`src/rtl/disp_pkg.sv`:
```
// -----------------------------------------------------------------------------
// disp_pkg
// Shared types and constants for the four-digit seven-segment display
// controller: controller state encoding, the hex-to-segment table and the
// blank (all-off) patterns for the active-low segment and anode buses.
// -----------------------------------------------------------------------------
package disp_pkg;

    typedef enum logic [1:0] {
        IDLE = 2'd0,  // nothing committed yet, display blank
        SCAN = 2'd1,  // showing the committed CPU value
        HALT = 2'd2   // showing the captured halt value, blinking
    } state_e;

    // Active-low segment patterns, bit order {g,f,e,d,c,b,a}, indexed by nibble.
    localparam logic [6:0] HEX_SEG [16] = '{
        7'h40, 7'h79, 7'h24, 7'h30, 7'h19, 7'h12, 7'h02, 7'h78,
        7'h00, 7'h10, 7'h08, 7'h03, 7'h46, 7'h21, 7'h06, 7'h0E
    };

    localparam logic [6:0] BLANK_SEG = 7'h7F;
    localparam logic [3:0] BLANK_AN  = 4'hF;

endpackage

```
`src/rtl/hex7seg.sv`:
```
// -----------------------------------------------------------------------------
// hex7seg
// Combinational nibble to seven-segment lookup.
//   nibble_i : hex digit to encode
//   seg_o    : active-low segments {g,f,e,d,c,b,a}
// -----------------------------------------------------------------------------
module hex7seg
    import disp_pkg::*;
(
    input  logic [3:0] nibble_i,
    output logic [6:0] seg_o
);

    assign seg_o = HEX_SEG[nibble_i];

endmodule

```
`src/rtl/display_scan_ctrl.sv`:
```
// -----------------------------------------------------------------------------
// display_scan_ctrl
// Four-digit multiplexed seven-segment display controller. CPU writes land in
// a shadow register and are committed only at frame end, so a frame is never
// torn. Once the core halts, the display switches (at a frame end) to the PC
// value captured at halt time and blinks it.
//   clk, rst   : clock, asynchronous active-high reset
//   wr_en      : one-cycle CPU store strobe, wr_data carries four hex nibbles
//   halt       : core halted (level), halt_val captured on its first cycle
//   seg        : registered active-low segments {g,f,e,d,c,b,a}
//   an         : registered active-low one-hot anodes
//   frame_done : registered one-cycle pulse after each frame end
// -----------------------------------------------------------------------------
module display_scan_ctrl
    import disp_pkg::*;
#(
    parameter int unsigned SCAN_DIV     = 100000,
    parameter int unsigned BLINK_FRAMES = 64
) (
    input  logic        clk,
    input  logic        rst,
    input  logic        wr_en,
    input  logic [15:0] wr_data,
    input  logic        halt,
    input  logic [15:0] halt_val,
    output logic [6:0]  seg,
    output logic [3:0]  an,
    output logic        frame_done
);

    localparam int unsigned CNT_W = (SCAN_DIV > 1) ? $clog2(SCAN_DIV) : 1;
    localparam int unsigned FRM_W = (BLINK_FRAMES > 1) ? $clog2(BLINK_FRAMES) : 1;
    localparam logic [CNT_W-1:0] CNT_LAST = CNT_W'(SCAN_DIV - 1);
    localparam logic [FRM_W-1:0] FRM_LAST = FRM_W'(BLINK_FRAMES - 1);

    logic [CNT_W-1:0] cnt_q,      cnt_d;
    logic [1:0]       digit_q,    digit_d;
    logic [15:0]      shadow_q,   shadow_d;
    logic             pend_q,     pend_d;
    logic [15:0]      disp_q,     disp_d;
    logic             halt_lat_q, halt_lat_d;
    logic [15:0]      hval_q,     hval_d;
    state_e           state_q,    state_d;
    logic             vis_q,      vis_d;
    logic [FRM_W-1:0] fcnt_q,     fcnt_d;
    logic [6:0]       seg_q,      seg_d;
    logic [3:0]       an_q,       an_d;
    logic             frame_done_q, frame_done_d;

    logic             tc;
    logic             frame_end;
    logic             commit;
    logic             halt_now;
    logic [15:0]      src;
    logic [3:0]       nibble;
    logic [6:0]       hex_seg;

    hex7seg u_hex7seg (
        .nibble_i (nibble),
        .seg_o    (hex_seg)
    );

    // NOTE: every always_comb output gets a default first, so no path can
    // leave a signal unassigned and infer a latch.
    always_comb begin
        tc        = (cnt_q == CNT_LAST);
        frame_end = tc && (digit_q == 2'd3);
        // A write in the frame-end cycle itself is the newest value and commits.
        commit    = frame_end && (pend_q || wr_en);
        // A halt seen in the frame-end cycle already counts for this frame end.
        halt_now  = halt_lat_q || halt;

        cnt_d   = tc ? '0 : cnt_q + 1'b1;
        digit_d = tc ? digit_q + 2'd1 : digit_q;

        shadow_d = wr_en ? wr_data : shadow_q;
        pend_d   = pend_q;
        disp_d   = disp_q;
        if (commit) begin
            disp_d = wr_en ? wr_data : shadow_q;
            pend_d = 1'b0;
        end else if (wr_en) begin
            pend_d = 1'b1;
        end

        halt_lat_d = halt_now;
        hval_d     = (halt && !halt_lat_q) ? halt_val : hval_q;

        state_d = state_q;
        if (frame_end) begin
            unique case (state_q)
                IDLE: begin
                    if (halt_now)    state_d = HALT;
                    else if (commit) state_d = SCAN;
                end
                SCAN:    if (halt_now) state_d = HALT;
                HALT:    state_d = HALT;
                default: state_d = IDLE;
            endcase
        end

        // Blink phase only runs while halted; entry restarts it visible.
        fcnt_d = fcnt_q;
        vis_d  = vis_q;
        if (frame_end) begin
            if (state_q == HALT) begin
                if (fcnt_q == FRM_LAST) begin
                    fcnt_d = '0;
                    vis_d  = ~vis_q;
                end else begin
                    fcnt_d = fcnt_q + 1'b1;
                end
            end else if (state_d == HALT) begin
                fcnt_d = '0;
                vis_d  = 1'b1;
            end
        end

        src    = (state_q == HALT) ? hval_q : disp_q;
        nibble = src[{digit_q, 2'b00} +: 4];

        an_d  = BLANK_AN;
        seg_d = BLANK_SEG;
        if ((state_q == SCAN) || ((state_q == HALT) && vis_q)) begin
            an_d  = ~(4'b0001 << digit_q);
            seg_d = hex_seg;
        end

        frame_done_d = frame_end;
    end

    // NOTE: sequential state uses non-blocking assignments only, so every
    // register samples the pre-edge values regardless of statement order.
    always_ff @(posedge clk or posedge rst) begin
        if (rst) begin
            cnt_q        <= '0;
            digit_q      <= 2'd0;
            shadow_q     <= 16'h0000;
            pend_q       <= 1'b0;
            disp_q       <= 16'h0000;
            halt_lat_q   <= 1'b0;
            hval_q       <= 16'h0000;
            state_q      <= IDLE;
            vis_q        <= 1'b1;
            fcnt_q       <= '0;
            seg_q        <= BLANK_SEG;
            an_q         <= BLANK_AN;
            frame_done_q <= 1'b0;
        end else begin
            cnt_q        <= cnt_d;
            digit_q      <= digit_d;
            shadow_q     <= shadow_d;
            pend_q       <= pend_d;
            disp_q       <= disp_d;
            halt_lat_q   <= halt_lat_d;
            hval_q       <= hval_d;
            state_q      <= state_d;
            vis_q        <= vis_d;
            fcnt_q       <= fcnt_d;
            seg_q        <= seg_d;
            an_q         <= an_d;
            frame_done_q <= frame_done_d;
        end
    end

    assign seg        = seg_q;
    assign an         = an_q;
    assign frame_done = frame_done_q;

endmodule

```
`config.mk`:
```
export PLATFORM = asap7
export DESIGN_NAME = display_scan_ctrl
export DESIGN_NICKNAME = d
export VERILOG_FILES = /design/src/rtl/disp_pkg.sv /design/src/rtl/hex7seg.sv /design/src/rtl/display_scan_ctrl.sv
export SDC_FILE = /design/constraint.sdc
export NUM_CORES = 1
export LEC_CHECK = 0
export BUFFER_PORTS_ARGS = -buffer_cell BUFx2_ASAP7_75t_R
export CAP_MARGIN = 15
export CORE_MARGIN = 2
export CORE_UTILIZATION = 27
export CORNER = TC
export DETAILED_ROUTE_END_ITERATION = 6
export GPL_TIMING_DRIVEN = 0
export PLACE_DENSITY_LB_ADDON = 0.15
export SYNTH_ARGS = -nofsm -noshare
export SYNTH_HDL_FRONTEND = slang
export SYNTH_SLANG_ARGS = --single-unit
```
`constraint.sdc`:
```
# times in ps, capacitances in fF
create_clock -name clk -period 930 [get_ports clk]
set_input_delay 186 -clock clk [delete_from_list [all_inputs] [get_ports clk]]
set_output_delay 186 -clock clk [all_outputs]
set_load 1 [all_outputs]
```
# Yosys cells after proc, flatten, opt, wreduce, memory -nomap -nowiden
# Memories as Yosys holds them, arrays and structs flattened.
# Index checks and enable logic that the tools add are counted.
word_totals:
  latch_bits: 0
  mem_bits_rw: 0
  memories: 1
  rom_bits: 112
  output_inout_bits: 12
  regBits: 90
  in_bits: 36
  wordCells: 63
classes:
  n_div: 0
  eq_ne: 7
  shifts: 2
  n_reduce_logical: 13
  order_cmp: 1
  bitwise_logic: 3
  n_mul: 0
  add_sub_neg: 3
  mux: 20
memory_table:
  columns: ["memory", "depth", "word_bits", "read_ports", "rd_ports_with_merged_regs", "write_ports", "line", "source"]
  rows:
  - ["(no name shown)", 16, 7, 1, 0, 0, "hex7seg.sv:14", "assign seg_o = HEX_SEG[nibble_i];"]
ops:
  columns: ["cell", "count"]
  rows:
  - ["two-way mux 16 bit", 2]
  - ["two-way mux 7 bit", 3]
  - ["two-way mux 6 bit", 3]
  - ["adder 17 x 1 -> 17 bit, second input constant", 1]
  - ["equality test 17 bit, second input constant", 1]
  - ["two-way mux 17 bit", 1]
  - ["indexed part select 16 x 5 -> 4 bit", 1]
  - ["two-way mux 2 bit", 4]
  - ["adder 6 x 1 -> 6 bit, second input constant", 1]
  - ["equality test 2 bit, second input constant", 3]
  - ["equality test 6 bit, second input constant", 1]
  - ["one-hot mux 2 bit (3 select lines)", 1]
  - [">= comparator 5 bit, second input constant", 1]
  - ["two-way mux 1 bit", 5]
  - ["NOT 4 -> 5 bit", 1]
  - ["logical AND 1 bit", 4]
  - ["two-way mux 4 bit", 1]
  - ["NOT 4 bit", 1]
  - ["nonzero test 2 bit", 2]
  - ["left shift 1 x 2 -> 4 bit, first input constant", 1]
  - ["logical OR 1 bit", 3]
  - ["AND reduction 3 bit", 1]
  - ["adder 2 x 1 -> 2 bit, second input constant", 1]
  - ["equality test 2 x 1 -> 1 bit, second input constant", 1]
  - ["other kinds (5)", 5]

# Longest topological paths before layout
# Gate-level depths: netlist of run 1.
depth:
  ltp_word: 10
  ltp_mapped: 10
  depth_no_buf: 7

# Modules after synthesis
# Synthesis of run 1 repeated with hierarchy kept, for this count alone.
unflattened:
  cells_unflattened: 437
  hier_area_um2: 65.916
modules_own_cells:
  columns: ["module", "instances", "seq_area_each_um2", "cells_per_inst", "area_per_inst_um2"]
  rows:
  - ["display_scan_ctrl", 1, 34.117, 405, 62.767]
  - ["hex7seg", 1, 0.000, 32, 3.149]

# Worst setup path after synthesis of run 1
# No wires, ideal clock.
synth_timing:
  path_kind: "reg2reg"
  from: "reg cnt_q[0]"
  to: "reg cnt_q[16]"
  setup_ps: 27.9
  n_path_buf: 0
  slack_ps: 552.6
  arrival_time_ps: 349.5
  path_stages_with_launch: 8
  required_ps: 902.1
  period_less_slack_ps: 377.4
  cell_sequence: "DFFASRHQNx1 > OR5x1 > OR5x1 > OR4x1 > OR3x1 > OR2x2 > OR3x1 > OAI21x1"
synth_via:
  elab_chain_cells: 2
  word_cells_on_any_way: 3
  cone_classes: "add/sub: 1; eq/ne: 1; mux: 1"
synth_lines:
  columns: ["item", "line", "source"]
  rows:
  - ["start: declaration", "display_scan_ctrl.sv:36", "logic [CNT_W-1:0] cnt_q, cnt_d;"]
  - ["start signal: assignment", "display_scan_ctrl.sv:150", "cnt_q <= cnt_d;"]
  - ["adder 17 x 1 -> 17 bit / equality test 17 bit (equally long branches)", "display_scan_ctrl.sv:73, display_scan_ctrl.sv:66", null]
  - ["two-way mux 17 bit (*)", "display_scan_ctrl.sv:73", "cnt_d = tc ? '0 : cnt_q + 1'b1;"]
  - ["via cnt_d[16]", "display_scan_ctrl.sv:36", null]
# Mark *: on every way through the listed nets, which the timed path passes. The rest lies on a longest branch.
# A chain may end at the register's enable or synchronous reset.

# Final worst setup path of run 1
layout_timing:
  from: "reg cnt_q[0]"
  to: "reg disp_q[0]"
layout_via:
  elab_chain_cells: 3
layout_lines:
  columns: ["item", "line", "source"]
  rows:
  - ["equality test 17 bit", "display_scan_ctrl.sv:66", "tc = (cnt_q == CNT_LAST);"]
  - ["logical AND 1 bit", "display_scan_ctrl.sv:67", "frame_end = tc && (digit_q == 2'd3);"]
  - ["logical AND 1 bit", "display_scan_ctrl.sv:69", "commit = frame_end && (pend_q || wr_en);"]
  - ["end signal: assignment", "display_scan_ctrl.sv:154", "disp_q <= disp_d;"]
  - ["end: declaration", "display_scan_ctrl.sv:40", "logic [15:0] disp_q, disp_d;"]
# No other way between the ends.

==> flow_summary.toml, run 1 <==
[drt]
route.detailed.wl_per_inst_microns = 1.958
route.vias.total = 4159
ant_nets = 0
routed_wirelength_mm = 1.314
drt-pass1-iter-count = 2
number_of_violations_reported_at_the_end_of_detailed_routing_iteration_0 = 145
vias_per_cell = 6.198
detail_route.drc_violations = 0

[die]
core.rowCount = 56
boundaryPins = 48
die-width_microns = 19.34
full_die_area_sq_um = 373.9
start_util = 0.2749
placeableCoreArea_sq_um = 231.1
die_y_microns = 19.34

[timing]
grt_setup_unrepaired = "false"
timing.slew.headroom = 0.6370
final_critical_path_setup_slack_ps = 530.4
clock.fmax_mhz = 2502
post-route-min-period_ps = 399.6
worst_hold_slack_ps = 57.83
timing.final.hold_violations = 0
setup_viol = 0
finClkSkew_ps = 5.067
min_period_over_period = 0.4297
worst-slew-pin-transition_ps = 116.2
finalSetupTns_ps = 0
timing.final.max_slew_violations = 0

[critical_path]
timing.critical_path.arrival_ps = 448
critPathMostFrequentCell = "BUFx2_ASAP7_75t_R"
worst_path_dominant_cell_family = "simple AND/OR/NAND/NOR gates"
cpMaxStageDelayCell = "DFFASRHQNx1_ASAP7_75t_R"
setup_slack_of_the_most_critical_reg_to_reg_path_ps = 530
timing.critical_path.slowest_cell_delay_ps = 79
critical_path_class = "reg -> reg"
worstPathRequired_ps = 979
worst_setup_path_end_kind = "register"
crit_buf_inv = 3
crit_path_cell_trace = "OR5x1 > OR4x1 > BUFx3 > OR2x2 > AO21x1 > BUFx2 > BUFx2 > NAND2x1 > OA21x2"
crit_path_start_kind = "register"
critical_path_peak_fanout = 10

[yosys]
average_instance_area_after_synthesis_sq_um = 0.1560
synth_top_cells_by_area = "DFFASRHQNx1_ASAP7_75t_R (54%), OA21x2_ASAP7_75t_R (7.6%), NAND2x1_ASAP7_75t_R (5.5%)"
synthesis.area_sq_um = 63.51
total_of_flip_flops_plus_latches_after_synthesis = 90
synth.distinct_cells = 28
seq_area_frac_synth = 0.5372
synthesis.instances = 407
yosysTopAreaCell = "DFFASRHQNx1_ASAP7_75t_R"
synthesis.yosys.warnings = 1
synth_top_area_share = 0.5372

[grt]
global_route_congestion_overflow_total = 0
first_global_vias = 3877
grt_start_max_net_pins = 33
global_route_wire_length_before_repair_mm = 2.046
grt_usage = 0.04330

[cts]
postCtsResizedCells = 0
numCtsBuffers = 9
cts_tree = "done"
clk_pin_slew_ps = 26
cts-root-to-sink-buffers = 2
clock_latency_ps = 67
postCtsSetupBuffers = 0
h-tree-depth = 3
post_cts_hold_fix_bufs = 0
root_buffer_cell = "BUFx4_ASAP7_75t_R"
tritoncts_num_sinks = 90

[power]
leakage_nw = 58.18
sequential_power_share = 0.534
power_density_mw_per_mm2 = 2242
p_sw_frac = 0.2941
share_comb_of_total_power = 0.090
switching_power_mw = 0.05025
ir_worst_vdd_mv = 0.6370
power_report.internal_total_mw = 0.1206
share_of_total_power_in_the_clock_network = 0.376

[finish]
most-common-layout-cells = "DFFASRHQNx1_ASAP7_75t_R (90), TIEHIx1_ASAP7_75t_R (90), BUFx2_ASAP7_75t_R (67)"
area_growth_from_synthesis_to_layout_pct = 20.00
share_of_final_layout_standard_cells_stronger_than_drive_strength_1 = 0.3131
antenna_cells_inserted = 0
num-nets-final = 591

[job]
timing.max_cap.violations = 0

[placed_design]
place.port_buffers = 46
detailed_place_hpwl_mm = 1.014
place_worst_setup_slack_ps = 523.8
globalplace.congestion = 0.5256

[worst_hold_path]
worst_hold_path_type = "reg -> reg"

[outcome]
status = "completed"
-- state kept, by name (all words and copies together) (netlist names) --
register,cells
pend_q,1
digit_q,2
fcnt_q,6
hval_q,16
cnt_q,17
state_q,2
disp_q,16
seg,7
shadow_q,16
halt_lat_q,1
vis_q,1
an,4
frame_done,1
-- cells by family after synthesis --
kind of cell / Yosys count / share of synthesized area
AO/OA/AOI/OAI: 104 / 0.1779
other: 1 / 0.0006887
flip-flops: 90 / 0.5372
XOR/XNOR: 13 / 0.03283
adder cells (fa/ha/maj): 1 / 0.002066
buffers and inverters: 56 / 0.04913
AND/OR/NAND/NOR: 142 / 0.2002
-- final timing paths --
check | depth (start not counted) | endpoint | startpoint
setup / recovery | 9 | disp_q[0] | cnt_q[0]
hold / removal | 1 | pend_q | pend_q
setup reg to reg | 9 | disp_q[0] | cnt_q[0]
hold reg to reg | 1 | pend_q | pend_q
max in group asynchronous | 3 | seg[1] | rst
min in group asynchronous | 2 | shadow_q[13] | rst
-- stage by stage --
step | util | area (sq um) | power (mW) | std cells
floorplan | - | 67.40 | 0.1047 | 496
global placement | 0.3204 | 74.02 | 0.1091 | 654
detailed placement | 0.3233 | 74.69 | 0.1096 | 656
CTS | 0.3298 | 76.21 | 0.1729 | 671
global route | 0.3298 | 76.21 | 0.1774 | 671
finish | 0.3298 | 76.21 | 0.1709 | 671
-- power groups by stage --
| stage | Clock (mW) | Sequential, mW | Combinational (mW) |
|---|---|---|---|
| 2_1_floorplan | 0 | 0.0940 | 0.0107 |
| 3_3_place_gp | 0 | 0.0946 | 0.0145 |
| 3_5_place_dp | 0 | 0.0941 | 0.0155 |
| 4_1_cts | 0.0660 | 0.0913 | 0.0156 |
| 5_1_grt | 0.0696 | 0.0913 | 0.0165 |
| 6_report | 0.0642 | 0.0912 | 0.0154 |
-- synthesized netlist by cell type (all sizes together) --
| library cell | instances |
|---|---|
| AND3 | 27 |
| TIEHI | 1 |
| AO32 | 2 |
| OR4 | 6 |
| OAI22 | 1 |
| MAJ | 1 |
| AO21 | 23 |
| OA21 | 47 |
| BUF | 22 |
| NAND3 | 2 |
| NAND2 | 40 |
| AOI21 | 3 |
| AO33 | 1 |
| OA33 | 3 |
| XNOR2 | 9 |
| AO221 | 5 |
| DFFASRHQN | 90 |
| OR2 | 15 |
| NOR2 | 25 |
| OR5 | 2 |
| AOI211 | 4 |
| XOR2 | 4 |
| OA211 | 4 |
| AND2 | 5 |
| INV | 34 |
| OAI21 | 11 |
| OR3 | 20 |
-- layer usage --
metal	routed length, microns	GRT usage	vias up	share of wire
M7	0	0	-	0
M6	0	0	0	0
M5	69	0.02011	0	0.053
M4	63	0.01104	47	0.048
M3	664	0.08715	167	0.51
M2	516	0.09330	2366	0.39
M1	-	-	1579	-
-- final cells by class --
class,count,area [sq um]
clock buffer,11,1.196
buffer,22,1.633
fill,1113,154.9
tie,90,3.937
multi-input combinational,260,26.23
sequential,90,34.12
clock inverter,4,0.3208
timing repair buffer,48,3.995
tap,112,3.266
inverter,34,1.516
Note: power is estimated with default switching activity, not from simulation.
==> run 2, diff against run 1 <==
--- a/config.mk
+++ b/config.mk
@@ -5,6 +5,7 @@
 export SDC_FILE = /design/constraint.sdc
 export NUM_CORES = 1
 export LEC_CHECK = 0
+export ABC_AREA = 1
 export BUFFER_PORTS_ARGS = -buffer_cell BUFx2_ASAP7_75t_R
 export CAP_MARGIN = 15
 export CORE_MARGIN = 2
==> constraint.sdc (replaced) <==
# times in ps, capacitances in fF
create_clock -name clk -period 360 [get_ports clk]
set_input_delay 72 -clock clk [delete_from_list [all_inputs] [get_ports clk]]
set_output_delay 72 -clock clk [all_outputs]
set_load 1 [all_outputs]
==> run 2 against run 1 <==
Net effect:
- synthesized cell count is 22% higher
- sequential power increased to 2.5 times the previous value
- total power grew to 2.5 times the previous value
- register-to-register slack got worse by 490 ps
- critical path type unchanged
- final cell count is 14% higher
- non-clock buffer count is 5 lower
- fmax is 27% higher
- utilization decreased by 0.58 points
- clock skew increased by 0.42 ps
- first-iteration DRC count fell by 42%
- combinational power up 140%
- highest routed layer unchanged
==> flow_summary.toml, run 2 <==
[placed_design]
globalplace.congestion = 0.5386
detailed_place_hpwl_mm = 1.102
place_worst_setup_slack_ps = 40.30
placed_cell_count = 752
place.port_buffers = 46

[die]
full_die_area_sq_um = 417.7
boundaryPins = 48
core.rowCount = 60
die_y_microns = 20.44
placeableCoreArea_sq_um = 265.1
die-width_microns = 20.44
start_util = 0.2752

[drt]
vias_per_cell = 5.734
routed_wirelength_mm = 1.379
detail_route.drc_violations = 0
ant_nets = 0
route.vias.total = 4392
route.detailed.wl_per_inst_microns = 1.800
number_of_violations_reported_at_the_end_of_detailed_routing_iteration_0 = 84
drt-pass1-iter-count = 2

[yosys]
synth_top_area_share = 0.4676
synthesis.area_sq_um = 72.96
synth.cells.most_frequent = "DFFASRHQNx1_ASAP7_75t_R (90), NAND2x1_ASAP7_75t_R (84), INVx1_ASAP7_75t_R (65)"
yosysTopAreaCell = "DFFASRHQNx1_ASAP7_75t_R"
synthesis.instances = 495
synthesis.yosys.warnings = 1
async_flop_share = 1.000
synth.distinct_cells = 31
ys_dominant_reg_cell = "DFFASRHQNx1_ASAP7_75t_R"
average_instance_area_after_synthesis_sq_um = 0.1474
total_of_flip_flops_plus_latches_after_synthesis = 90
seq_area_frac_synth = 0.4676
yosys.cell_count.top_type = "DFFASRHQNx1_ASAP7_75t_R"
synth_top_cells_by_area = "DFFASRHQNx1_ASAP7_75t_R (47%), NAND2x1_ASAP7_75t_R (10%), OAI21x1_ASAP7_75t_R (6.2%)"

[finish]
multi_input_comb_area_sq_um = 33.01
antenna_cells_inserted = 0
num-nets-final = 679
area_growth_from_synthesis_to_layout_pct = 17.73
largest_register_ffs = 17
fillerInstances = 1276
share_of_final_layout_standard_cells_stronger_than_drive_strength_1 = 0.2307
stdcell_count = 766
most-common-layout-cells = "DFFASRHQNx1_ASAP7_75t_R (90), TIEHIx1_ASAP7_75t_R (90), NAND2x1_ASAP7_75t_R (84)"
largest-register = "cnt_q"
seq_area_sq_um = 34.12

[timing]
grt_setup_unrepaired = "false"
final_critical_path_setup_slack_ps = 44.47
min_period_over_period = 0.8765
clock.fmax_mhz = 3169
finalSetupTns_ps = 0
post-route-min-period_ps = 315.5
worst-slew-pin-transition_ps = 100.5
finClkSkew_ps = 5.486
timing.final.max_slew_violations = 0
setup_viol = 0
timing.slew.headroom = 0.6859
timing.final.hold_violations = 0

[critical_path]
r2r-end = "seg[2]"
timing.critical_path.slowest_cell_delay_ps = 88
worst_setup_path_end_kind = "register"
critical_path_class = "reg -> reg"
setup.worst_path.start = "digit_q[1]"
crit_path_cell_trace = "NAND2x1 > INVx1 > OAI21x1 > NOR2x1 > NOR2x2 > NAND2x2 > NOR2x1 > INVx2 > AOI21x1 > NAND2x2"
setup_slack_of_the_most_critical_reg_to_reg_path_ps = 44
critical_path.reg2reg.startpoint = "digit_q[1]"
worst_path_dominant_cell_family = "simple AND/OR/NAND/NOR gates"
worstSetupPathDepth = 10
critical_path_peak_fanout = 6
crit_buf_inv = 2
timing.critical_path.arrival_ps = 364
worstRegToRegCells = 10
worstPathRequired_ps = 408
crit_path_start_kind = "register"
cpMaxStageDelayCell = "DFFASRHQNx1_ASAP7_75t_R"
crit_end = "seg[2]"

[cts]
postCtsResizedCells = 0
post_cts_hold_fix_bufs = 0
clk_pin_slew_ps = 27
numCtsBuffers = 9
h-tree-depth = 3
postCtsSetupBuffers = 0
root_buffer_cell = "BUFx4_ASAP7_75t_R"
cts_tree = "done"
cts-root-to-sink-buffers = 2
clock_latency_ps = 66
tritoncts_num_sinks = 90

[power]
ir_worst_vdd_mv = 1.689
leakage_nw = 70.27
power.total_mw = 0.4343
power_density_mw_per_mm2 = 5057

[grt]
global_route_congestion_overflow_total = 0
global_route_wire_length_before_repair_mm = 2.253
grt_usage = 0.04213
first_global_vias = 4538
grt_start_max_net_pins = 34

[worst_hold_path]
worst_hold_path_type = "in -> reg"
hold_path_startpoint = "halt"

[job]
timing.max_cap.violations = 0

[outcome]
status = "completed"
## run 2: changes by cell type after synthesis, moves of 12 or more
cell	change
BUFx2_ASAP7_75t_R	-12
OR3x1_ASAP7_75t_R	-16
OR2x2_ASAP7_75t_R	-15
OA21x2_ASAP7_75t_R	-26
NAND2x1_ASAP7_75t_R	+44
INVx1_ASAP7_75t_R	+31
NOR2x1_ASAP7_75t_R	+19
OAI21x1_ASAP7_75t_R	+28
## run 2: how the worst min path moves through the flow
stage | to | slack, ps | cells after the start
2_1_floorplan | cnt_q[0] | 51 | 0
5_1_grt | hval_q[4] | 16 | 2
3_5_place_dp | cnt_q[0] | 54 | 0
6_report | halt_lat_q | 22 | 3
4_1_cts | halt_lat_q | 18 | 3
3_3_place_gp | cnt_q[0] | 52 | 0
## run 2: per-layer routing
layer | routed length (microns) | share of wire | track usage | up-vias
M1 | - | - | - | 1761
M2 | 539 | 0.39 | 0.08768 | 2463
M3 | 715 | 0.52 | 0.08982 | 119
M4 | 52 | 0.038 | 0.009642 | 49
M5 | 72 | 0.052 | 0.01759 | 0
M6 | 0 | 0 | 0 | 0
M7 | 0 | 0 | 0 | -
## run 2: cells by family (layout without fill, tap and decap cells)
logic type / count (synthesis) / after routing / share of synthesized area
AND/OR/NAND/NOR: 196 / 196 / 0.2734
AO/OA/AOI/OAI: 105 / 105 / 0.1549
buffers and inverters: 92 / 154 / 0.07934
flip-flops: 90 / 90 / 0.4676
XOR/XNOR: 11 / 11 / 0.02418
other: 1 / 90 / 0.0005995
## run 2: per-stage QoR
| step | cell area (sq um) | util | hold slack [ps] |
|---|---|---|---|
| finish | 85.89 | 0.3240 | 22.29 |
| global route | 85.89 | 0.3240 | 16.07 |
| CTS | 85.89 | 0.3240 | 18.25 |
| detailed placement | 84.37 | 0.3183 | 53.67 |
| global placement | 83.72 | 0.3158 | 52.16 |
| floorplan | 76.87 | - | 51.01 |
## run 2: tightest hold or removal path, stage by stage
cell and delay, ps:
BUFx2_ASAP7_75t_R 16, INVx1_ASAP7_75t_R 7, NAND2x1_ASAP7_75t_R 10
## run 2: cell type report
type,count,share of cell area
Tap cell,120,0.04074
Multi-Input combinational cell,312,0.3843
Clock buffer,12,0.01596
Sequential cell,90,0.3972
Clock inverter,2,0.001698
Timing Repair Buffer,48,0.04651
Tie cell,90,0.04583
Buffer,17,0.02512
Inverter,75,0.04261
## run 2: where the power goes
part | total [mW] | leakage [nW] | internal [mW] | switching, mW
clock | 0.168 | 1.84 | 0.0710 | 0.0971
sequential | 0.229 | 16.6 | 0.228 | 0.00131
combinational | 0.0368 | 51.9 | 0.0136 | 0.0231
total | 0.434 | 70.3 | 0.313 | 0.122
==> run 3, diff against run 2 <==
--- a/config.mk
+++ b/config.mk
@@ -5,7 +5,6 @@
 export SDC_FILE = /design/constraint.sdc
 export NUM_CORES = 1
 export LEC_CHECK = 0
-export ABC_AREA = 1
 export BUFFER_PORTS_ARGS = -buffer_cell BUFx2_ASAP7_75t_R
 export CAP_MARGIN = 15
 export CORE_MARGIN = 2
==> run 3 against run 2 <==
Net effect:
- the run now ends with negative setup slack unresolved
- sequential power increased by 3%
- critical path depth decreased by 3
- via count shrank 4.8%
- worst hold slack got worse by 15 ps
- count of clock-buffer cells in the layout is 1 lower
- utilization increased by 1.5 points
- clock skew down 0.85 ps
- first-iteration DRC count increased by 49%
- global-route usage up 0.17 points
- largest cell class unchanged
- highest routed layer unchanged
==> flow_summary.toml, run 3 (same netlist as run 1, synthesis figures left out) <==
[outcome]
status = "finished, violations left"
failed_checks = "negative setup slack"

[cts]
clock_latency_ps = 66
cts-root-to-sink-buffers = 2
numCtsBuffers = 9
cts_tree = "done"
tritoncts_num_sinks = 90
post_cts_hold_fix_bufs = 0
root_buffer_cell = "BUFx4_ASAP7_75t_R"
h-tree-depth = 3
clk_pin_slew_ps = 28

[power]
sequential_power_share = 0.526
ir_worst_vdd_mv = 1.902
switching_power_mw = 0.1355
power.total_mw = 0.4480
p_sw_frac = 0.3024
power_report.internal_total_mw = 0.3125
share_of_total_power_in_the_clock_network = 0.384
power_density_mw_per_mm2 = 5722
leakage_nw = 63.03
share_comb_of_total_power = 0.090

[grt]
grt_usage = 0.04383
global_route_wire_length_before_repair_mm = 2.082
grt_start_max_net_pins = 41
global_route_congestion_overflow_total = 0
first_global_vias = 3970

[timing]
setup_viol = 1
timing.final.hold_violations = 0
final_critical_path_setup_slack_ps = -0.5197
worst-slew-pin-transition_ps = 68.76
post-route-min-period_ps = 360.5
clock.fmax_mhz = 2774
finClkSkew_ps = 4.641
min_period_over_period = 1.001
timing.final.max_slew_violations = 0
timing.slew.headroom = 0.7851
worst_hold_slack_ps = 7.785
grt_setup_unrepaired = "true"

[critical_path]
worstPathRequired_ps = 408
timing.critical_path.arrival_ps = 408
worstRegToRegCells = 7
critical_path_peak_fanout = 5
critical_path.reg2reg.startpoint = "cnt_q[2]"
crit_path_start_kind = "register"
setup.worst_path.start = "cnt_q[2]"
critical_path_class = "reg -> reg"
worst_setup_path_end_kind = "register"

[die]
core.rowCount = 56
placeableCoreArea_sq_um = 231.1
boundaryPins = 48
start_util = 0.2749
full_die_area_sq_um = 373.9
die_y_microns = 19.34
die-width_microns = 19.34

[placed_design]
place_worst_setup_slack_ps = -32.84
place.port_buffers = 46
postPlaceCellArea_sq_um = 75.00
detailed_place_hpwl_microns = 998.3
globalplace.congestion = 0.5357

[finish]
antenna_cells_inserted = 0
share_of_final_layout_standard_cells_stronger_than_drive_strength_1 = 0.3380
multi_input_comb_area_sq_um = 26.30
largest-register = "cnt_q"
most-common-layout-cells = "DFFASRHQNx1_ASAP7_75t_R (90), TIEHIx1_ASAP7_75t_R (90), BUFx2_ASAP7_75t_R (65)"
largest_register_ffs = 17
fillerInstances = 1117
area_growth_from_synthesis_to_layout_pct = 23.28
fin_area_sq_um = 78.29
num-nets-final = 608
seq_area_sq_um = 34.12

[drt]
number_of_violations_reported_at_the_end_of_detailed_routing_iteration_0 = 125
wl_m4_microns = 55
routedLengthm2_microns = 532
detail_route.drc_violations = 0
route.vias.total = 4180
ant_nets = 0
route.detailed.wl_per_inst_microns = 1.932
routed_wirelength_mm = 1.331
m3RoutedLength_microns = 682
drt-pass1-iter-count = 4
vias_per_cell = 6.067

[job]
timing.max_cap.violations = 0

[worst_hold_path]
worst_hold_path_type = "in -> async"
==> run 3: power by group through the flow <==
stage / Combinational [mW] / Sequential [mW] / Clock, mW
6_report: 0.0405 / 0.236 / 0.172
5_1_grt: 0.0436 / 0.236 / 0.185
4_1_cts: 0.0409 / 0.236 / 0.177
3_5_place_dp: 0.0408 / 0.243 / 0
3_3_place_gp: 0.0374 / 0.244 / 0
2_1_floorplan: 0.0276 / 0.242 / 0
==> run 3: timing repair <==
| item | CTS | global route |
|---|---|---|
| endpoints found under the setup margin | 25 | 19 |
| setup buffers | 7 | 11 |
| pin swaps | 2 | 6 |
| resized for setup | 4 | 1 |
| cloned | 0 | 0 |
==> run 3: worst paths after layout <==
kind / end / slack (ps)
min in group clk: hval_q[2] / 23
min reg2reg: pend_q / 57
max in group asynchronous: vis_q / 211
min: shadow_q[13] / 8
max: cnt_q[16] / -0.5
max reg2reg: cnt_q[16] / -0.5
==> run 3: metrics by stage <==
step / util / std cells / setup TNS [ps]
final: 0.3388 / 689 / -0.5197
after global routing: 0.3388 / 689 / -10.09
after CTS: 0.3344 / 678 / -11.81
after detailed placement: 0.3246 / 656 / -410.2
after global placement: 0.3207 / 654 / -357.1
after floorplan: - / 496 / -16.72
==> run 3: per-layer routing <==
layer,up-vias,share of wire,track usage
M5,0,0.046,0.01892
M7,-,0,0
M2,2377,0.40,0.09404
M4,42,0.041,0.01083
M1,1614,-,-
M3,147,0.51,0.08988
M6,0,0,0
==> run 3: layout make-up <==
| class | instances | area share |
|---|---|---|
| inverter | 34 | 0.01937 |
| clock buffer | 11 | 0.01490 |
| buffer | 21 | 0.02197 |
| sequential | 90 | 0.4358 |
| timing repair buffer | 66 | 0.07412 |
| tap | 112 | 0.04171 |
| tie | 90 | 0.05028 |
| clock inverter | 5 | 0.005959 |
| multi-input combinational | 260 | 0.3359 |
==> run 3: worst max-delay path: stages, from the launching register on <==
cell and delay [ps]:
DFFASRHQNx1_ASAP7_75t_R 65, OR5x1_ASAP7_75t_R 63, OR5x1_ASAP7_75t_R 62, OR4x1_ASAP7_75t_R 45
OR3x1_ASAP7_75t_R 34, OR2x2_ASAP7_75t_R 30, OR3x1_ASAP7_75t_R 32, OAI21x1_ASAP7_75t_R 10
